The PDK used here is ASAP7 with modified .lib files: the timing, capacitance and power values were changed, while the .lef, .gds and wire RC files are unchanged. All results below are for the modified .lib, and differ from what the original PDK gives.

**src/rtl/product_bcd_display_pkg.sv**
```systemverilog
// rtl/product_bcd_display_pkg.sv - shared constants, FSM states and 7-segment lookup
package product_bcd_display_pkg;

    localparam int NUM_BCD_DIGITS = 5;
    localparam int NUM_ANODES     = 8;

    typedef enum logic [1:0] {
        ST_IDLE    = 2'd0,
        ST_CONVERT = 2'd1,
        ST_LATCH   = 2'd2
    } dd_state_e;

    localparam logic [6:0] SEG_BLANK = 7'h7F;

    // Active-low cathodes, bit order {g,f,e,d,c,b,a}; 10..15 never occur and stay dark.
    function automatic logic [6:0] seg_lookup(input logic [3:0] digit);
        logic [6:0] seg;
        case (digit)
            4'd0:    seg = 7'h40;
            4'd1:    seg = 7'h79;
            4'd2:    seg = 7'h24;
            4'd3:    seg = 7'h30;
            4'd4:    seg = 7'h19;
            4'd5:    seg = 7'h12;
            4'd6:    seg = 7'h02;
            4'd7:    seg = 7'h78;
            4'd8:    seg = 7'h00;
            4'd9:    seg = 7'h10;
            default: seg = SEG_BLANK;
        endcase
        return seg;
    endfunction

endpackage

```
**src/rtl/product_bcd_display_if.sv**
```systemverilog
// rtl/product_bcd_display_if.sv - product input handshake and display output bundle
interface product_bcd_display_if;
    logic [15:0] product;
    logic        product_valid;
    logic        busy;
    logic [19:0] bcd;
    logic [6:0]  seg;
    logic        dp;
    logic [7:0]  an;

    modport master (output product, product_valid, input busy, bcd, seg, dp, an);
    modport slave  (input product, product_valid, output busy, bcd, seg, dp, an);
endinterface

```
**src/rtl/bin2bcd_dd.sv**
```systemverilog
// rtl/bin2bcd_dd.sv - sequential double-dabble, one product bit per clock
module bin2bcd_dd
    import product_bcd_display_pkg::*;
(
    input  logic        clk,
    input  logic        reset,
    input  logic [15:0] product,
    input  logic        product_valid,
    output logic        busy,
    output logic [19:0] bcd
);

    dd_state_e   state_q, state_d;
    logic [15:0] shift_q, shift_d;
    logic [19:0] scratch_q, scratch_d;
    logic [3:0]  cnt_q, cnt_d;
    logic [19:0] bcd_q, bcd_d;
    logic [19:0] adj;

    // Add-3 correction on every nibble before the shift keeps each nibble a valid BCD digit.
    always_comb begin
        adj = scratch_q;
        for (int i = 0; i < NUM_BCD_DIGITS; i++) begin
            if (scratch_q[4*i +: 4] >= 4'd5) begin
                adj[4*i +: 4] = scratch_q[4*i +: 4] + 4'd3;
            end
        end
    end

    always_comb begin
        state_d   = state_q;
        shift_d   = shift_q;
        scratch_d = scratch_q;
        cnt_d     = cnt_q;
        bcd_d     = bcd_q;
        case (state_q)
            ST_IDLE: begin
                if (product_valid) begin
                    shift_d   = product;
                    scratch_d = '0;
                    cnt_d     = '0;
                    state_d   = ST_CONVERT;
                end
            end
            ST_CONVERT: begin
                {scratch_d, shift_d} = {adj[18:0], shift_q, 1'b0};
                cnt_d = cnt_q + 4'd1;
                if (cnt_q == 4'd15) begin
                    state_d = ST_LATCH;
                end
            end
            ST_LATCH: begin
                bcd_d   = scratch_q;
                state_d = ST_IDLE;
            end
            default: state_d = ST_IDLE;
        endcase
    end

    always_ff @(posedge clk or negedge reset) begin
        if (!reset) begin
            state_q   <= ST_IDLE;
            shift_q   <= '0;
            scratch_q <= '0;
            cnt_q     <= '0;
            bcd_q     <= '0;
        end else begin
            state_q   <= state_d;
            shift_q   <= shift_d;
            scratch_q <= scratch_d;
            cnt_q     <= cnt_d;
            bcd_q     <= bcd_d;
        end
    end

    assign busy = (state_q != ST_IDLE);
    assign bcd  = bcd_q;

endmodule

```
**src/rtl/product_bcd_display.sv**
```systemverilog
// rtl/product_bcd_display.sv - product to BCD conversion and multiplexed 7-segment drive
module product_bcd_display
    import product_bcd_display_pkg::*;
#(
    parameter int REFRESH_DIV = 100000,
    parameter bit BLANK_LEAD  = 1'b1
) (
    input  logic                  clk,
    input  logic                  reset,
    product_bcd_display_if.slave  pif
);

    localparam int CNT_W = (REFRESH_DIV > 2) ? $clog2(REFRESH_DIV) : 1;

    logic                  busy_w;
    logic [19:0]           bcd_w;
    logic [CNT_W-1:0]      refresh_q, refresh_d;
    logic [2:0]            idx_q, idx_d;
    logic [NUM_ANODES-1:0] an_q, an_d;
    logic [6:0]            seg_q, seg_d;
    logic [19:0]           upper;
    logic [3:0]            digit;
    logic                  lit;

    bin2bcd_dd u_dd (
        .clk           (clk),
        .reset         (reset),
        .product       (pif.product),
        .product_valid (pif.product_valid),
        .busy          (busy_w),
        .bcd           (bcd_w)
    );

    always_comb begin
        refresh_d = refresh_q + CNT_W'(1);
        idx_d     = idx_q;
        if (refresh_q == CNT_W'(REFRESH_DIV - 1)) begin
            refresh_d = '0;
            idx_d     = idx_q + 3'd1;
        end
    end

    // upper holds digits idx..4; if all are zero the slot is a leading zero.
    always_comb begin
        upper = bcd_w >> {idx_q, 2'b00};
        digit = upper[3:0];
        lit   = (idx_q < 3'(NUM_BCD_DIGITS)) &&
                ((idx_q == 3'd0) || !BLANK_LEAD || (upper != '0));
        an_d  = '1;
        seg_d = SEG_BLANK;
        if (lit) begin
            an_d  = ~(NUM_ANODES'(1) << idx_q);
            seg_d = seg_lookup(digit);
        end
    end

    always_ff @(posedge clk or negedge reset) begin
        if (!reset) begin
            refresh_q <= '0;
            idx_q     <= '0;
            an_q      <= '1;
            seg_q     <= SEG_BLANK;
        end else begin
            refresh_q <= refresh_d;
            idx_q     <= idx_d;
            an_q      <= an_d;
            seg_q     <= seg_d;
        end
    end

    assign pif.busy = busy_w;
    assign pif.bcd  = bcd_w;
    assign pif.an   = an_q;
    assign pif.seg  = seg_q;
    assign pif.dp   = 1'b1;

endmodule

```
**src/flat_wrapper.sv**
```systemverilog
// flat-port wrapper written by rule: the top's interface ports become plain ports
module product_bcd_display_flat import product_bcd_display_pkg::*;
#(
    parameter int REFRESH_DIV = 100000,
    parameter bit BLANK_LEAD  = 1'b1
)
  (clk, reset, pif_product, pif_product_valid, pif_busy, pif_bcd, pif_seg, pif_dp, pif_an);
  product_bcd_display_if pif_i ();
  input  logic clk;
  input  logic reset;
  input wire logic [$bits(pif_i.product)-1:0] pif_product;
  input wire logic [$bits(pif_i.product_valid)-1:0] pif_product_valid;
  output wire logic [$bits(pif_i.busy)-1:0] pif_busy;
  output wire logic [$bits(pif_i.bcd)-1:0] pif_bcd;
  output wire logic [$bits(pif_i.seg)-1:0] pif_seg;
  output wire logic [$bits(pif_i.dp)-1:0] pif_dp;
  output wire logic [$bits(pif_i.an)-1:0] pif_an;
  assign pif_i.product = pif_product;
  assign pif_i.product_valid = pif_product_valid;
  assign pif_busy = pif_i.busy;
  assign pif_bcd = pif_i.bcd;
  assign pif_seg = pif_i.seg;
  assign pif_dp = pif_i.dp;
  assign pif_an = pif_i.an;
  product_bcd_display #(.REFRESH_DIV(REFRESH_DIV), .BLANK_LEAD(BLANK_LEAD)) u_core (.clk(clk), .reset(reset), .pif(pif_i));
endmodule
```
**config.mk**
```make
export PLATFORM = asap7
export DESIGN_NAME = product_bcd_display_flat
export DESIGN_NICKNAME = d
export VERILOG_FILES = /design/src/rtl/product_bcd_display_pkg.sv /design/src/rtl/product_bcd_display_if.sv /design/src/rtl/bin2bcd_dd.sv /design/src/rtl/product_bcd_display.sv /design/src/flat_wrapper.sv
export SDC_FILE = /design/constraint.sdc
export NUM_CORES = 1
export LEC_CHECK = 0
export ABC_CLOCK_PERIOD_IN_PS = 446
export BC_NLDM_LIB_FILES = /design/modified/asap7sc7p5t_AO_RVT_FF_nldm_211120.lib /design/modified/asap7sc7p5t_INVBUF_RVT_FF_nldm_220122.lib /design/modified/asap7sc7p5t_OA_RVT_FF_nldm_211120.lib /design/modified/asap7sc7p5t_SIMPLE_RVT_FF_nldm_211120.lib /design/modified/asap7sc7p5t_SEQ_RVT_FF_nldm_220123.lib
export BUFFER_PORTS_ARGS = -buffer_cell BUFx2_ASAP7_75t_R
export CORE_MARGIN = 1
export CORE_UTILIZATION = 53
export CORNER = BC
export DETAILED_ROUTE_END_ITERATION = 7
export GPL_TIMING_DRIVEN = 0
export HOLD_SLACK_MARGIN = 5.0
export PLACE_DENSITY = 0.81
export SLEW_MARGIN = 15
export SYNTH_ARGS = -nofsm -noshare
export SYNTH_HDL_FRONTEND = slang
export SYNTH_SLANG_ARGS = --single-unit
```
**constraint.sdc**
```tcl
# times in ps, capacitances in fF
create_clock -name clk -period 446 [get_ports clk]
set_clock_uncertainty 15 [all_clocks]
set_input_delay 66.9 -clock clk [delete_from_list [all_inputs] [get_ports clk]]
set_output_delay 66.9 -clock clk [all_outputs]
set_load 5 [all_outputs]
```
**asap7_excerpts/config.mk**
```make
# Some lines of asap7/config.mk
# The design's config.mk overrides what is set with ?=.
export DONT_USE_CELLS          = *x1p*_ASAP7* *xp*_ASAP7*
export DONT_USE_CELLS          += SDF* ICG*
export IO_PLACER_H             ?= M4
export IO_PLACER_V             ?= M5
export PLACE_DENSITY ?= 0.60
export MIN_ROUTING_LAYER       ?= M2
export MIN_CLK_ROUTING_LAYER   ?= M4
export MAX_ROUTING_LAYER       ?= M7
```
**asap7_excerpts/tech.lef**
```lef
# Some lines of asap7/lef/asap7_tech_1x_201209.lef
LAYER M1
  TYPE ROUTING ;
  DIRECTION VERTICAL ;
  PITCH 0.036 ;
  WIDTH 0.018 ;
END M1
LAYER M2
  TYPE ROUTING ;
  DIRECTION HORIZONTAL ;
  WIDTH 0.018 ;
  PITCH 0.045 0.036 ;
END M2
LAYER M3
  TYPE ROUTING ;
  DIRECTION VERTICAL ;
  PITCH 0.036 ;
  WIDTH 0.018 ;
END M3
LAYER M4
  TYPE ROUTING ;
  DIRECTION HORIZONTAL ;
  PITCH 0.048 ;
  WIDTH 0.024 ;
END M4
LAYER M5
  TYPE ROUTING ;
  DIRECTION VERTICAL ;
  PITCH 0.048 ;
  WIDTH 0.024 ;
END M5
LAYER M6
  TYPE ROUTING ;
  DIRECTION HORIZONTAL ;
  PITCH 0.064 ;
  WIDTH 0.032 ;
END M6
LAYER M7
  TYPE ROUTING ;
  DIRECTION VERTICAL ;
  PITCH 0.064 ;
  WIDTH 0.032 ;
  TYPE ROUTING ;
  DIRECTION VERTICAL ;
END M7
# Some lines of asap7/lef/asap7sc7p5t_28_R_1x_220121a.lef
SITE asap7sc7p5t
  CLASS CORE ;
  SIZE 0.054 BY 0.270 ;
END asap7sc7p5t
```
**asap7_excerpts/setRC.tcl**
```tcl
# Some lines of asap7/setRC.tcl
# kohm/um and fF/um, for estimates until the routed wires are extracted.
set_layer_rc -layer M2 -resistance 4.62311E-02 -capacitance 1.84542E-01
set_layer_rc -layer M3 -resistance 3.63251E-02 -capacitance 1.53955E-01
set_layer_rc -layer M4 -resistance 2.03083E-02 -capacitance 1.89434E-01
set_layer_rc -layer M5 -resistance 1.93005E-02 -capacitance 1.71593E-01
set_layer_rc -layer M6 -resistance 1.18619E-02 -capacitance 1.76146E-01
set_layer_rc -layer M7 -resistance 1.25311E-02 -capacitance 1.47030E-01
set_wire_rc -signal -resistance 3.23151E-02 -capacitance 1.73323E-01
set_wire_rc -clock -resistance 5.13971E-02 -capacitance 1.44549E-01
```
**asap7_excerpts/modified/cells.lib**
```liberty
/* modified .lib (not the original values) */
/* An excerpt, not the whole library; the values are the modified ones that the flow read. Cells:
   for some kinds of gate, the type with the most total area after synthesis (run 1). It also covers
   part of the worst setup path after synthesis (run 1). Delay tables are given for some arcs of
   that path, cut to the rows and columns near its slews and loads. The other tables are samples,
   cut to their first index points. All files have the units and conditions of the first. Other
   cells, attributes and tables are omitted. */
/* /design/modified/asap7sc7p5t_AO_RVT_FF_nldm_211120.lib (modified) */
library (asap7sc7p5t_AO_RVT_FF_nldm_211120) {
  delay_model : table_lookup;
  capacitive_load_unit (1,ff);
  leakage_power_unit : "1pW";
  time_unit : "1ps";
  voltage_unit : "1V";
  nom_voltage : 0.77;
  lu_table_template (delay_template_7x7_x1) {
    variable_1 : input_net_transition;
    variable_2 : total_output_net_capacitance;
  }
  cell (AO21x1_ASAP7_75t_R) {
    area : 0.08748;
    leakage_power () {
      value : 173.872;
    }
    pin (Y) {
      direction : output;
      function : "(A1 * A2) + (B)";
    }
    pin (A1) {
      direction : input;
      capacitance : 0.694409;
    }
    pin (A2) {
      direction : input;
      capacitance : 0.710274;
    }
    pin (B) {
      direction : input;
      capacitance : 0.710599;
    }
  }
  cell (AO21x2_ASAP7_75t_R) {
    area : 0.10206;
    pin (Y) {
      direction : output;
      function : "(A1 * A2) + (B)";
      timing () {
        related_pin : "A2";
        timing_sense : positive_unate;
        timing_type : combinational;
        cell_rise (delay_template_7x7_x1) {
          index_1 ("5, 10, 20");
          index_2 ("1.44, 2.88");
          values ( \
            "19.742, 23.0611", \
            "21.7142, 24.9809", \
            "25.123, 28.4245" \
          );
        }
      }
    }
    pin (A1) {
      direction : input;
      capacitance : 0.693991;
    }
    pin (A2) {
      direction : input;
      capacitance : 0.711825;
    }
    pin (B) {
      direction : input;
      capacitance : 0.712108;
    }
  }
}
/* /design/modified/asap7sc7p5t_INVBUF_RVT_FF_nldm_220122.lib (modified) */
library (asap7sc7p5t_INVBUF_RVT_FF_nldm_211120) {
  lu_table_template (delay_template_7x7_x1) {
    variable_1 : input_net_transition;
    variable_2 : total_output_net_capacitance;
  }
  cell (BUFx2_ASAP7_75t_R) {
    area : 0.0729;
    leakage_power () {
      value : 200.921;
    }
    pin (Y) {
      direction : output;
      function : "A";
    }
    pin (A) {
      direction : input;
      capacitance : 0.519338;
    }
  }
  cell (BUFx3_ASAP7_75t_R) {
    area : 0.08748;
    pin (Y) {
      direction : output;
      function : "A";
      timing () {
        related_pin : "A";
        timing_sense : positive_unate;
        timing_type : combinational;
        cell_fall (delay_template_7x7_x1) {
          index_1 ("10, 20");
          index_2 ("1.44, 2.88, 5.76");
          values ( \
            "14.3408, 16.0168, 18.8348", \
            "17.5484, 19.2206, 22.0438" \
          );
        }
      }
    }
    pin (A) {
      direction : input;
      capacitance : 0.624162;
    }
  }
  cell (INVx1_ASAP7_75t_R) {
    area : 0.04374;
    leakage_power () {
      value : 94.9131;
    }
    pin (Y) {
      direction : output;
      function : "!A";
      timing () {
        related_pin : "A";
        timing_sense : negative_unate;
        timing_type : combinational;
        cell_rise (delay_template_7x7_x1) {
          index_1 ("10, 20, 40, 80");
          index_2 ("0.72, 1.44, 2.88");
          values ( \
            "7.47277, 9.91282, 14.2247", \
            "9.81556, 13.0567, 18.164", \
            "13.0883, 17.3864, 24.228", \
            "17.5917, 23.4929, 32.6129" \
          );
        }
      }
    }
    pin (A) {
      direction : input;
      capacitance : 0.581159;
    }
  }
}
/* /design/modified/asap7sc7p5t_OA_RVT_FF_nldm_211120.lib (modified) */
library (asap7sc7p5t_OA_RVT_FF_nldm_211120) {
  lu_table_template (delay_template_7x7_x1) {
    variable_1 : input_net_transition;
    variable_2 : total_output_net_capacitance;
  }
  power_lut_template (power_template_7x7_x1) {
    variable_1 : input_transition_time;
    variable_2 : total_output_net_capacitance;
  }
  cell (OA21x2_ASAP7_75t_R) {
    area : 0.10206;
    leakage_power () {
      value : 344.524;
    }
    pin (Y) {
      direction : output;
      function : "(A1 * B) + (A2 * B)";
      timing () {
        related_pin : "A1";
        timing_sense : positive_unate;
        timing_type : combinational;
        cell_rise (delay_template_7x7_x1) {
          index_1 ("5, 10, 20");
          index_2 ("1.44, 2.88, 5.76");
          values ( \
            "15.1489, 17.6, 21.7984", \
            "16.5644, 19.0161, 23.2113", \
            "19.2783, 21.7047, 25.8914" \
          );
        }
      }
      internal_power () {
        related_pin : "B";
        when : "(!A1 * A2)";
        rise_power (power_template_7x7_x1) {
          index_1 ("5, 10");
          index_2 ("1.44, 2.88");
          values ( \
            "0.28743, 0.300732", \
            "0.27962, 0.292039" \
          );
        }
      }
    }
    pin (A1) {
      direction : input;
      capacitance : 0.655458;
    }
    pin (A2) {
      direction : input;
      capacitance : 0.687399;
    }
    pin (B) {
      direction : input;
      capacitance : 0.6745;
    }
  }
}
/* /design/modified/asap7sc7p5t_SIMPLE_RVT_FF_nldm_211120.lib (modified) */
library (asap7sc7p5t_SIMPLE_RVT_FF_nldm_250407) {
  lu_table_template (delay_template_7x7) {
    variable_1 : input_net_transition;
    variable_2 : total_output_net_capacitance;
  }
  power_lut_template (power_template_7x7) {
    variable_1 : input_transition_time;
    variable_2 : total_output_net_capacitance;
  }
  cell (AND3x1_ASAP7_75t_R) {
    area : 0.08748;
    cell_leakage_power : 107.041;
    leakage_power () {
      value : 107.041;
    }
    pin (Y) {
      direction : output;
      function : "(A * B * C)";
      timing () {
        related_pin : "A";
        timing_sense : positive_unate;
        timing_type : combinational;
        cell_rise (delay_template_7x7) {
          index_1 ("5, 10, 20");
          index_2 ("0.72, 1.44");
          values ( \
            "17.9585, 20.8772", \
            "19.3902, 22.2927", \
            "22.2282, 25.1459" \
          );
        }
      }
    }
    pin (A) {
      direction : input;
      capacitance : 0.718654;
    }
    pin (B) {
      direction : input;
      capacitance : 0.673692;
    }
    pin (C) {
      direction : input;
      capacitance : 0.709959;
    }
  }
  cell (NAND2x1_ASAP7_75t_R) {
    area : 0.08748;
    cell_leakage_power : 119.757;
    leakage_power () {
      value : 119.757;
    }
    pin (Y) {
      direction : output;
      function : "(!A) + (!B)";
      timing () {
        related_pin : "A";
        timing_sense : negative_unate;
        timing_type : combinational;
        cell_rise (delay_template_7x7) {
          index_1 ("5, 10");
          index_2 ("0.72, 1.44");
          values ( \
            "7.59984, 9.56206", \
            "9.2061, 11.18" \
          );
        }
      }
      internal_power () {
        related_pin : "B";
        rise_power (power_template_7x7) {
          index_1 ("5, 10, 20");
          index_2 ("0.72, 1.44, 2.88");
          values ( \
            "0.212373, 0.232193, 0.250327", \
            "0.193697, 0.210893, 0.230893", \
            "0.187094, 0.197381, 0.211182" \
          );
        }
      }
    }
    pin (A) {
      direction : input;
      capacitance : 0.895553;
    }
    pin (B) {
      direction : input;
      capacitance : 0.896856;
    }
  }
  cell (NOR2x1_ASAP7_75t_R) {
    area : 0.08748;
    cell_leakage_power : 97.7093;
    leakage_power () {
      value : 97.7093;
    }
    pin (Y) {
      direction : output;
      function : "(!A * !B)";
      timing () {
        related_pin : "A";
        timing_sense : negative_unate;
        timing_type : combinational;
        cell_rise (delay_template_7x7) {
          index_1 ("5, 10");
          index_2 ("0.72, 1.44");
          values ( \
            "6.0407, 7.72253", \
            "7.12574, 8.86125" \
          );
        }
      }
    }
    pin (A) {
      direction : input;
      capacitance : 0.871552;
    }
    pin (B) {
      direction : input;
      capacitance : 0.883352;
    }
  }
  cell (OR3x1_ASAP7_75t_R) {
    area : 0.08748;
    cell_leakage_power : 107.754;
    leakage_power () {
      value : 107.754;
    }
    pin (Y) {
      direction : output;
      function : "(A) + (B) + (C)";
    }
    pin (A) {
      direction : input;
      capacitance : 0.53603;
    }
    pin (B) {
      direction : input;
      capacitance : 0.502813;
    }
    pin (C) {
      direction : input;
      capacitance : 0.52994;
    }
  }
  cell (OR4x1_ASAP7_75t_R) {
    area : 0.10206;
    pin (Y) {
      direction : output;
      function : "(A) + (B) + (C) + (D)";
      timing () {
        related_pin : "D";
        timing_sense : positive_unate;
        timing_type : combinational;
        cell_fall (delay_template_7x7) {
          index_1 ("20, 40");
          index_2 ("1.44, 2.88");
          values ( \
            "45.9931, 53.0459", \
            "49.6499, 56.8043" \
          );
        }
      }
    }
    pin (A) {
      direction : input;
      capacitance : 0.538683;
    }
    pin (B) {
      direction : input;
      capacitance : 0.503189;
    }
    pin (C) {
      direction : input;
      capacitance : 0.502114;
    }
    pin (D) {
      direction : input;
      capacitance : 0.516963;
    }
  }
  cell (OR5x1_ASAP7_75t_R) {
    area : 0.11664;
    pin (Y) {
      direction : output;
      function : "(A) + (B) + (C) + (D) + (E)";
      timing () {
        related_pin : "E";
        timing_sense : positive_unate;
        timing_type : combinational;
        cell_fall (delay_template_7x7) {
          index_1 ("10, 20, 40");
          index_2 ("0.72, 1.44, 2.88, 5.76, 11.52");
          values ( \
            "48.5159, 53.2666, 61.0104, 73.7522, 95.8509", \
            "50.6974, 55.452, 63.185, 75.9077, 98.0073", \
            "54.264, 59.0408, 66.7816, 79.5517, 101.663" \
          );
        }
      }
    }
    pin (A) {
      direction : input;
      capacitance : 0.465219;
    }
    pin (B) {
      direction : input;
      capacitance : 0.428432;
    }
    pin (C) {
      direction : input;
      capacitance : 0.426789;
    }
    pin (D) {
      direction : input;
      capacitance : 0.427122;
    }
    pin (E) {
      direction : input;
      capacitance : 0.460552;
    }
  }
  cell (TIEHIx1_ASAP7_75t_R) {
    area : 0.04374;
    cell_leakage_power : 1.6605;
    leakage_power () {
      value : 1.6605;
    }
    pin (H) {
      direction : output;
      function : "1";
    }
  }
  cell (XNOR2x2_ASAP7_75t_R) {
    area : 0.16038;
    cell_leakage_power : 392.087;
    leakage_power () {
      value : 392.087;
    }
    pin (Y) {
      direction : output;
      function : "(A * B) + (!A * !B)";
      timing () {
        related_pin : "A";
        timing_sense : non_unate;
        timing_type : combinational;
        cell_rise (delay_template_7x7) {
          index_1 ("5, 10");
          index_2 ("1.44, 2.88, 5.76");
          values ( \
            "27.5779, 30.5936, 36.0078", \
            "29.1146, 32.1375, 37.5462" \
          );
        }
      }
    }
    pin (A) {
      direction : input;
      capacitance : 1.23375;
    }
    pin (B) {
      direction : input;
      capacitance : 1.15635;
    }
  }
}
/* /design/modified/asap7sc7p5t_SEQ_RVT_FF_nldm_220123.lib (modified) */
library (asap7sc7p5t_SEQ_RVT_FF_nldm_220123) {
  lu_table_template (delay_template_7x7) {
    variable_1 : input_net_transition;
    variable_2 : total_output_net_capacitance;
  }
  power_lut_template (passive_power_template_7x1) {
    variable_1 : input_transition_time;
  }
  cell (DFFASRHQNx1_ASAP7_75t_R) {
    area : 0.37908;
    leakage_power () {
      value : 343.208;
    }
    pin (QN) {
      direction : output;
      function : "IQN";
      timing () {
        related_pin : "CLK";
        timing_sense : non_unate;
        timing_type : rising_edge;
        cell_fall (delay_template_7x7) {
          index_1 ("5, 10, 20");
          index_2 ("2.88, 5.76");
          values ( \
            "57.5106, 69.3596", \
            "59.4022, 71.2476", \
            "62.8519, 74.6979" \
          );
        }
      }
    }
    pin (CLK) {
      direction : input;
      capacitance : 0.437742;
      internal_power () {
        when : "(!D * !RESETN * !SETN * !QN)";
        rise_power (passive_power_template_7x1) {
          index_1 ("5, 10");
          values ( \
            "0.270945, 0.267025" \
          );
        }
      }
    }
    pin (D) {
      direction : input;
      capacitance : 0.542383;
    }
    pin (RESETN) {
      direction : input;
      capacitance : 0.698531;
    }
    pin (SETN) {
      direction : input;
      capacitance : 1.01308;
    }
    ff (IQN,IQNN) {
      clear : "!SETN";
      clocked_on : "CLK";
      next_state : "!D";
      preset : "!RESETN";
    }
  }
}
```
The following results are with the modified .lib, not the original.
# [Cells and area after synthesis (run 1), for the excerpt's cell types]
[synth_cell_usage] lib_cell="DFFASRHQNx1" n=94 area_um2=35.634
[synth_cell_usage] lib_cell="NAND2x1" n=54 area_um2=4.724
[synth_cell_usage] lib_cell="OA21x2" n=34 area_um2=3.470
[synth_cell_usage] lib_cell="BUFx2" n=43 area_um2=3.135
[synth_cell_usage] lib_cell="AO21x1" n=31 area_um2=2.712
[synth_cell_usage] lib_cell="INVx1" n=58 area_um2=2.537
[synth_cell_usage] lib_cell="OR3x1" n=27 area_um2=2.362
[synth_cell_usage] lib_cell="XNOR2x2" n=10 area_um2=1.604
[synth_cell_usage] lib_cell="AND3x1" n=15 area_um2=1.312
[synth_cell_usage] lib_cell="NOR2x1" n=12 area_um2=1.050
[synth_cell_usage] lib_cell="OR4x1" n=5 area_um2=0.510
[synth_cell_usage] lib_cell="OR5x1" n=4 area_um2=0.467
[synth_cell_usage] lib_cell="AO21x2" n=1 area_um2=0.102
[synth_cell_usage] lib_cell="BUFx3" n=1 area_um2=0.087
[synth_cell_usage] lib_cell="TIEHIx1" n=1 area_um2=0.044
[synth_cell_usage] lib_cell="other types (15)" n=113 area_um2=13.516
[synth_cell_usage] lib_cell="total" n=503 area_um2=73.264

# [Worst setup path after synthesis (run 1), arc by arc]
# No wires, ideal clock.
[synth_launch] path_kind="register to register" launch_clock_arrival_ps=0.0
[synth_arcs] lib_cell="DFFASRHQNx1" pins="CLK->QN" edge_in_out="rise->fall" input_slew_ps=0.0 fanout=5 load_cap_fF=3.90 cell_delay_ps=59.8
[synth_arcs] lib_cell="OR5x1" pins="E->Y" edge_in_out="fall->fall" input_slew_ps=39.0 fanout=1 load_cap_fF=0.62 cell_delay_ps=53.4
[synth_arcs] lib_cell="BUFx3" pins="A->Y" edge_in_out="fall->fall" input_slew_ps=16.6 fanout=6 load_cap_fF=5.04 cell_delay_ps=20.2
[synth_arcs] lib_cell="OR5x1" pins="E->Y" edge_in_out="fall->fall" input_slew_ps=12.3 fanout=4 load_cap_fF=2.36 cell_delay_ps=58.7
[synth_arcs] lib_cell="OR5x1" pins="E->Y" edge_in_out="fall->fall" input_slew_ps=30.3 fanout=4 load_cap_fF=3.23 cell_delay_ps=66.6
[synth_arcs] lib_cell="OR4x1" pins="D->Y" edge_in_out="fall->fall" input_slew_ps=36.7 fanout=3 load_cap_fF=1.97 cell_delay_ps=51.7
[synth_arcs] lib_cell="INVx1" pins="A->Y" edge_in_out="fall->rise" input_slew_ps=25.1 fanout=1 load_cap_fF=0.71 cell_delay_ps=10.6
[synth_arcs] lib_cell="AO21x2" pins="A2->Y" edge_in_out="rise->rise" input_slew_ps=12.5 fanout=1 load_cap_fF=0.54 cell_delay_ps=20.5
[synth_path_end] t_arrival_ps=341.6 required_time_ps=412.8 path_slack_ps=71.2

The following results are with the modified .lib, not the original.
==> results of run 1 <==
[how the worst min path moves through the flow]
stage,start,end,slack [ps]
final,reset,u_core.u_dd.scratch_q[8],17
after global routing,reset,u_core.u_dd.scratch_q[8],15
after CTS,reset,u_core.u_dd.bcd[10],16
after detailed placement,u_core.u_dd.shift_q[15],u_core.u_dd.scratch_q[0],35
after global placement,u_core.u_dd.shift_q[15],u_core.u_dd.scratch_q[0],34
after floorplan,reset,u_core.pif.an[0],20
[repair_timing]
action                                  in CTS  in global routing
endpoints found under the hold margin        7                  0
hold buffers                                 1                  0
endpoints found under the setup margin       0                  0
[logic make-up (layout without fill, tap and decap cells)]
group	Yosys count	in the layout	share of synthesized area (%)
AO/OA/AOI/OAI	149	149	22.7
XOR/XNOR	15	15	3.28
buffers and inverters	102	170	7.86
flip-flops	94	94	48.6
other	1	98	0.0597
AND/OR/NAND/NOR	142	142	17.4
[final cells by class]
type                            instances  share of cell area (%)
Buffer                                 44                    3.75
Timing Repair Buffer                   54                    5.16
Clock buffer                           13                    1.65
Sequential cell                        94                    41.5
Tie cell                               98                    4.99
Multi-Input combinational cell        306                    37.0
Inverter                               58                    2.95
Tap cell                               86                    2.92
Clock inverter                          1                  0.0848
[flip-flops by register name, summed over array words and instances, names as in the netlist]
register and flops:
u_core.refresh_q 17, u_core.pif.seg 7, u_core.u_dd.state_q 2, u_core.u_dd.cnt_q 4
u_core.u_dd.bcd 20, u_core.idx_q 3, u_core.u_dd.scratch_q 20, u_core.u_dd.shift_q 16
u_core.pif.an 5
[through the flow]
stage | util (%) | cell area (µm²) | instances | setup slack, ps
5_1_grt | 63.2 | 85.9 | 754 | 44.0
6_report | 63.2 | 85.9 | 754 | 51.5
3_3_place_gp | 61.5 | 83.7 | 737 | 60.2
4_1_cts | 63.2 | 85.9 | 754 | 53.1
3_5_place_dp | 62.0 | 84.4 | 739 | 57.5
2_1_floorplan | - | 77.5 | 600 | 71.2
[metal layers]
layer	share of wire [%]	track usage [%]	up-vias	routed length, µm
M1	-	-	1916	-
M2	35	19.3	2773	464
M3	54	18.8	289	708
M4	8.3	1.88	40	110
M5	2.9	2.98	0	38
M6	0	0	0	0
M7	0	0	-	0
[power groups by stage]
stage	sequential [µW]	combinational (µW)	clock, µW
final	404	911	177
after global routing	410	949	188
after CTS	405	913	180
after detailed placement	411	911	0
after global placement	409	896	0
after floorplan	402	788	0
[cells in the final DEF, fill, tap and decap left out, types with 5 or more instances in the layout]
cell	count
TIEHIx1	98
BUFx2	97
DFFASRHQNx1	94
INVx1	58
NAND2x1	54
OA21x2	34
AO21x1	31
OR3x1	27
OA211x2	22
OAI21x1	17
AOI21x1	17
AND3x1	15
AND2x2	12
NOR2x1	12
OAI22x1	11
XNOR2x2	10
BUFx4	9
OR2x2	8
AO32x1	8
OR4x1	5
XOR2x2	5
==> qor.csv, run 1 <==
metric,value,unit
outcome,"complete, no violations",
count of cell types in the netlist,30,
"Slew Viols, Final",0,
"Clk Latency, worst-skew pair",49,ps
period utilisation layout,88.5,%
Post-CTS Setup Inserts,0,
PD cells,17400,nW/µm²
Reg2Reg Depth,7,
Yosys Warn Count,1,
storage element area,35.6,µm²
Post-Synthesis Cells,503,
DR vias,5018,
Final GP Congestion,0.545,
"Max FO, Critical Path",6,
Flop pwr share,27.1,%
Hold Slack,17.3,ps
Syn Std Cell Area,73.3,µm²
Core ar.,136,µm²
Synth Register Bits,94,
final WL,1320,µm
"top cells by count, synth","DFFASRHQNx1, INVx1, NAND2x1",
r2r startpoint,u_core.refresh_q[0],
footprint of the multi-input gates,31.8,µm²
critical path arrival,412,ps
sw power,606,µW
critical path startpoint,u_core.refresh_q[0],
grt total ovfl,0,
"Largest stage delay, worst path",70,ps
first-pass GRT wire length,2200,µm
register area share after synthesis,48.6,%
sw frac,40.6,%
Comb power frac,61.1,%
Critical path destination,u_core.refresh_q[16],
I/O pins,56,
Synth Flop Type,DFFASRHQNx1,
Final Hold Vio Count,0,
Sum Neg Setup Slack,0,ps
clk root buf,BUFx4,
CTS tree,done,
Final Critical Period,394,ps
Crit-path slowest cell,OR5x1,
Tot GR Track Use,8.80,%
# setup viols final,0,
flop2flop setup slack,52,ps
Relative slew margins,77.4,%
Final nets,684,
vias per inst,6.66,
num rows,43,
die width,13.8,µm
post-DP HPWL,1000,µm
fmax,2530,MHz
WL/cell,1.75,µm
share of cells above drive strength 1,31.1,%
Setup Crit Path Kind,reg -> reg,
post-synth top area share,48.6,%
Port Buf Inserts,51,
leakage power,0.0891,µW
CTS Buf Count,9,
Crit path top cell by count,OR5x1,
clock power share,11.9,%
largest net degree at the start of global routing,41,
vias in the first global route,4662,
Synth async-reset ratio,100,%
cell type with the largest total area after synthesis,DFFASRHQNx1,
CTS resizes,0,
synth top area cells,"DFFASRHQNx1, NAND2x1, OA21x2, BUFx2, AO21x1",
top-count cell post-synth,DFFASRHQNx1,
Layout area overhead,17.3,%
Final Power,1490,µW
"Cell Chain, Critical Path","OR5x1, BUFx3, OR5x1, OR5x1, OR4x1, INVx1, AO21x2",
Max-Cap Viols,0,
Die ar.,189,µm²
Setup crit start kind,register,
Worst-Margin Slew,72.3,ps
r2r endpoint,u_core.refresh_q[16],
crit-path leading delay family,simple AND/OR/NAND/NOR gates,
Filler Cells Inserted,730,
CTS HTree Levels,3,
Max VDD drop,5270,µV
initial DRC count,102,
# DRC,0,
worst path bufs/invs,2,
RSZ-0062 raised after global routing,false,
clk sink count,94,
drt pass-1 iters,4,
Critical Path Sink Type,register,
CP Data Required Time,464,ps
Pint,885,µW
clock slew at reported path FFs,20,ps
HP Class,in -> async,
# diodes,0,
Crit path depth,7,
CTS Buffer Depth,2,
antenna-violating nets left,0,
Mapped Avg Cell Area,0.146,µm²
Initial Util,53.9,%
die height,13.8,µm
Power figures use the tool's default switching activity.
==> inputs of run 2 (changes only) <==
- MAX_ROUTING_LAYER: unset -> M5
The following results are with the modified .lib, not the original.
==> run 2 against run 1 <==
Net effect: sequential share of layout area did not move; die area stayed put; final area unchanged; global-route usage rose by 2.7 points; critical endpoint unchanged; utilization stayed put; register-to-register slack about the same; maximum frequency is 0.19% higher; flip-flop and latch count unchanged; first-iteration DRC count is 12% lower; worst setup slack better by 0.73 ps; wire length decreased by 0.30%.
==> qor.csv, run 2 (same netlist as run 1, synthesis figures left out) <==
metric,value,unit,change
Port Buf Inserts,51,,unchanged
Crit-path slowest cell,OR5x1,,
CTS Buffer Depth,2,,unchanged
grt total ovfl,0,,unchanged
Final Power,1490,µW,about the same
Initial Util,53.9,%,unchanged
"Slew Viols, Final",0,,unchanged
Setup Crit Path Kind,reg -> reg,,
I/O pins,56,,unchanged
period utilisation layout,88.3,%,-0.16 points
initial DRC count,90,,-12%
post-DP HPWL,1000,µm,unchanged
Max-Cap Viols,0,,unchanged
Post-CTS Setup Inserts,0,,unchanged
leakage power,0.0891,µW,unchanged
"Largest stage delay, worst path",70,ps,about the same
CTS tree,done,,
Worst-Margin Slew,72.3,ps,+0.0539 ps
M3 Use GR,18.9,%,+0.064 points
GRT busiest layer,M2,,
Die ar.,189,µm²,unchanged
fmax,2540,MHz,+0.19%
vias in the first global route,4670,,+0.17%
Crit path top cell by count,OR5x1,,
largest net degree at the start of global routing,41,,unchanged
clock slew at reported path FFs,19,ps,about the same
"Max FO, Critical Path",6,,unchanged
Final Critical Period,394,ps,-0.733 ps
CP Data Required Time,463,ps,about the same
final WL,1320,µm,-0.30%
Reg2Reg Depth,7,,unchanged
Tot GR Track Use,11.5,%,+2.7 points
clk root buf,BUFx4,,
"most common cell after layout, fill and taps aside",TIEHIx1,,
CTS HTree Levels,3,,unchanged
PD cells,17400,nW/µm²,about the same
Max VDD drop,5260,µV,about the same
vias per inst,6.66,,about the same
antenna-violating nets left,0,,unchanged
M4 Track Usage GR,1.78,%,-0.10 points
Setup crit start kind,register,,
most frequent cells in the layout,"TIEHIx1, BUFx2, DFFASRHQNx1, INVx1, NAND2x1",,
DR vias,5022,,+0.080%
clk sink count,94,,unchanged
Final Hold Vio Count,0,,unchanged
M2 Track Usage GR,19.3,%,unchanged
outcome,"complete, no violations",,
Hold Slack,18.0,ps,+0.691 ps
Final GP Congestion,0.578,,+6.1%
Critical Path Sink Type,register,,
# setup viols final,0,,unchanged
"Cell Chain, Critical Path","OR5x1, BUFx3, OR5x1, OR5x1, OR4x1, INVx1, AO21x2",,
# DRC,0,,unchanged
die width,13.8,µm,unchanged
footprint of the multi-input gates,31.8,µm²,unchanged
critical path arrival,411,ps,about the same
Layout area overhead,17.3,%,unchanged
# diodes,0,,unchanged
die height,13.8,µm,unchanged
num rows,43,,unchanged
WL/cell,1.75,µm,-0.30%
storage element area,35.6,µm²,unchanged
CTS Buf Count,9,,unchanged
Final nets,684,,unchanged
drt pass-1 iters,4,,unchanged
Core ar.,136,µm²,unchanged
CTS resizes,0,,unchanged
RSZ-0062 raised after global routing,false,,
HP Class,in -> async,,
"Clk Latency, worst-skew pair",49,ps,about the same
Sum Neg Setup Slack,0,ps,unchanged
first-pass GRT wire length,2200,µm,about the same
share of cells above drive strength 1,31.1,%,unchanged
Filler Cells Inserted,730,,unchanged
Relative slew margins,77.4,%,about the same
==> run 2: cell counts in the layout (fill, tap and decap cells not counted) <==
Identical to the previous run, type by type.
==> run 2: worst paths after layout <==
check | startpoint | to | slack (ps)
worst max-delay path | u_core.refresh_q[0] | u_core.refresh_q[16] | 52
worst min-delay path | reset | u_core.u_dd.bcd[10] | 18
worst max register to register | u_core.refresh_q[0] | u_core.refresh_q[16] | 52
worst min register to register | u_core.u_dd.shift_q[3] | u_core.u_dd.shift_q[3] | 35
max in group asynchronous | reset | u_core.pif.an[3] | 328
min in group clk | pif_product[0] | u_core.u_dd.shift_q[0] | 26
==> run 2: repair_timing <==
item / CTS / global route
hold buffers: 1 / 0
setup endpoints to repair: 0 / 0
endpoints found under the hold margin: 8 / 0
==> run 2: power by group <==
part | switching (µW) | internal [µW]
registers | 64.5 | 339
clock network | 88.6 | 88.3
logic | 453 | 458
total | 606 | 885
==> run 2: cell type report <==
cell class / instances / share of cell area, %
Buffer: 44 / 3.75
Clock buffer: 13 / 1.65
Clock inverter: 1 / 0.0848
Inverter: 58 / 2.95
Multi-Input combinational cell: 306 / 37.0
Sequential cell: 94 / 41.5
Tap cell: 86 / 2.92
Tie cell: 98 / 4.99
Timing Repair Buffer: 54 / 5.16
==> run 2: layer usage <==
layer	wire length (µm)	part of all wire [%]
M5	37	2.8
M4	99	7.5
M6	0	0
M2	472	36
M3	708	54
M7	0	0
==> run 2: worst max-delay path: cells and delay by family, from the launching register on <==
kind                   cells  cell delay [ps]
AND/OR/NAND/NOR            4              239
flip-flops                 1               69
buffers and inverters      2               32
AO/OA/AOI/OAI              1               21
==> run 2: stage by stage <==
| step | util, % | cells | setup WS, ps | cell area (µm²) |
|---|---|---|---|---|
| 3_5_place_dp | 62.0 | 739 | 57.4 | 84.4 |
| 2_1_floorplan | - | 600 | 71.2 | 77.5 |
| 6_report | 63.2 | 754 | 52.2 | 85.9 |
| 5_1_grt | 63.2 | 754 | 44.0 | 85.9 |
| 3_3_place_gp | 61.5 | 737 | 60.1 | 83.7 |
| 4_1_cts | 63.2 | 754 | 53.0 | 85.9 |
==> inputs of run 3 (changes only) <==
- PLACE_DENSITY: 0.81 -> unset
- PLACE_DENSITY_LB_ADDON: unset -> 0.05
The following results are with the modified .lib, not the original.
==> run 3 against run 2 <==
Net effect: non-clock buffer count decreased by 1; maximum frequency decreased by 0.31%; final area increased by 0.90%; largest cell class unchanged.
==> qor.csv, run 3 (same netlist as run 1, synthesis figures left out) <==
metric,value,unit,change
Die ar.,189,µm²,unchanged
post-DP HPWL,1010,µm,+0.63%
"Max FO, Critical Path",6,,unchanged
Final nets,683,,-0.15%
largest net degree at the start of global routing,39,,-4.9%
CTS HTree Levels,3,,unchanged
Sum Neg Setup Slack,0,ps,unchanged
Final GP Congestion,0.588,,+1.8%
Worst-Margin Slew,108,ps,+35.5 ps
grt total ovfl,0,,unchanged
most frequent cells in the layout,"TIEHIx1, BUFx2, DFFASRHQNx1, INVx1, NAND2x1",,
RSZ-0062 raised after global routing,false,,
fmax,2530,MHz,-0.31%
WL/cell,1.77,µm,+1.4%
Cells after DPL,739,,unchanged
clock power share,12.3,%,+0.4 points
"Largest stage delay, worst path",69,ps,about the same
HP Class,in -> async,,
Layout area overhead,18.3,%,
Comb power frac,60.7,%,-0.4 points
period utilisation layout,88.6,%,+0.27 points
Hold Buf Count CTS,0,,-1
Post-CTS Setup Inserts,0,,unchanged
CTS tree,done,,
final WL,1340,µm,+1.5%
# setup viols final,0,,unchanged
CTS resizes,0,,unchanged
Initial Util,53.9,%,unchanged
CP Data Required Time,467,ps,+3 ps
Crit-path slowest cell,DFFASRHQNx1,,
crit-path leading delay family,simple AND/OR/NAND/NOR gates,,
Flop pwr share,26.9,%,-0.2 points
Relative slew margins,66.3,%,-11 points
"Clk Latency, worst-skew pair",52,ps,+3 ps
antenna-violating nets left,0,,unchanged
Core ar.,136,µm²,unchanged
# diodes,0,,unchanged
clk sink count,94,,unchanged
DR vias,5024,,+0.040%
CTS Buf Count,9,,unchanged
share of cells above drive strength 1,31.2,%,+0.10 points
r2r endpoint,u_core.refresh_q[16],,
post-route insts no fill,755,,+0.13%
CTS Buffer Depth,2,,unchanged
Reg2Reg Depth,7,,unchanged
die width,13.8,µm,unchanged
Final Hold Vio Count,0,,unchanged
Crit path top cell by count,OR5x1,,
Max VDD drop,5570,µV,+5.8%
die height,13.8,µm,unchanged
"Cell Chain, Critical Path","OR5x1, BUFx3, OR5x1, OR5x1, OR4x1, INVx1, AO21x2",,
critical path arrival,416,ps,+5 ps
num rows,43,,unchanged
PD cells,17300,nW/µm²,-0.28%
Max-Cap Viols,0,,unchanged
initial DRC count,101,,+12%
Pint,867,µW,-2.1%
first-pass GRT wire length,2220,µm,+0.68%
sw frac,42.2,%,+1.6 points
vias per inst,6.65,,about the same
outcome,"complete, no violations",,
vias in the first global route,4701,,+0.66%
Filler Cells Inserted,729,,-0.14%
clk root buf,BUFx4,,
worst path bufs/invs,2,,unchanged
I/O pins,56,,unchanged
Setup Crit Path Kind,reg -> reg,,
clock slew at reported path FFs,23,ps,+4 ps
storage element area,35.6,µm²,unchanged
Final Critical Period,395,ps,+1.22 ps
"Slew Viols, Final",0,,unchanged
flop2flop setup slack,51,ps,about the same
drt pass-1 iters,3,,-1
r2r startpoint,u_core.refresh_q[0],,
sw power,634,µW,+4.5%
"most common cell after layout, fill and taps aside",TIEHIx1,,
Tot GR Track Use,11.7,%,+0.26 points
leakage power,0.0898,µW,+0.82%
# DRC,0,,unchanged
Port Buf Inserts,51,,unchanged
Critical Path Sink Type,register,,
Hold Slack,8.60,ps,-9.44 ps
footprint of the multi-input gates,31.8,µm²,unchanged
Setup crit start kind,register,,
-- run 3: cell types whose count changed in the layout (fill, tap and decap cells not counted), sizes merged --
cell | before | now
CKINVDC | 0 | 3
BUF | 111 | 106
INV | 59 | 62
-- run 3: worst max-delay path by stage --
| stage | startpoint | end | slack, ps | depth (start not counted) |
|---|---|---|---|---|
| floorplan | u_core.refresh_q[0] | u_core.refresh_q[16] | 71 | 7 |
| global placement | u_core.refresh_q[0] | u_core.refresh_q[16] | 61 | 7 |
| detailed placement | u_core.refresh_q[0] | u_core.refresh_q[16] | 56 | 7 |
| CTS | u_core.refresh_q[0] | u_core.refresh_q[16] | 51 | 7 |
| global route | u_core.refresh_q[0] | u_core.refresh_q[16] | 42 | 7 |
| finish | u_core.refresh_q[0] | u_core.refresh_q[16] | 51 | 7 |
-- run 3: routing by layer --
layer | track usage (%) | wire (µm) | part of all wire (%)
M7 | - | 0 | 0
M5 | 3.22 | 45 | 3.4
M3 | 18.6 | 690 | 52
M2 | 20.3 | 508 | 38
M4 | 1.88 | 94 | 7.0
M6 | - | 0 | 0
-- run 3: cell type report --
| type | count | area share [%] |
|---|---|---|
| sequential | 94 | 41.1 |
| multi-input combinational | 306 | 36.7 |
| timing repair buffer | 53 | 5.03 |
| tie | 98 | 4.94 |
| buffer | 44 | 3.72 |
| inverter | 58 | 2.93 |
| tap | 86 | 2.89 |
| clock inverter | 7 | 1.63 |
| clock buffer | 9 | 1.06 |
-- run 3: metrics by stage --
stage	setup slack, ps	total power, µW	cell area [µm²]	utilization [%]
2_1_floorplan	71.2	1190	77.5	-
5_1_grt	42.1	1560	86.7	63.7
3_3_place_gp	60.7	1310	83.7	61.5
4_1_cts	51.2	1500	86.7	63.7
3_5_place_dp	55.8	1320	84.4	62.0
6_report	51.0	1500	86.7	63.7
-- run 3: power by group through the flow --
stage	Sequential (µW)	Clock, µW	Combinational [µW]
final	404	185	912
after global routing	411	197	949
after CTS	404	187	913
after detailed placement	411	0	912
after global placement	410	0	899
after floorplan	402	0	788
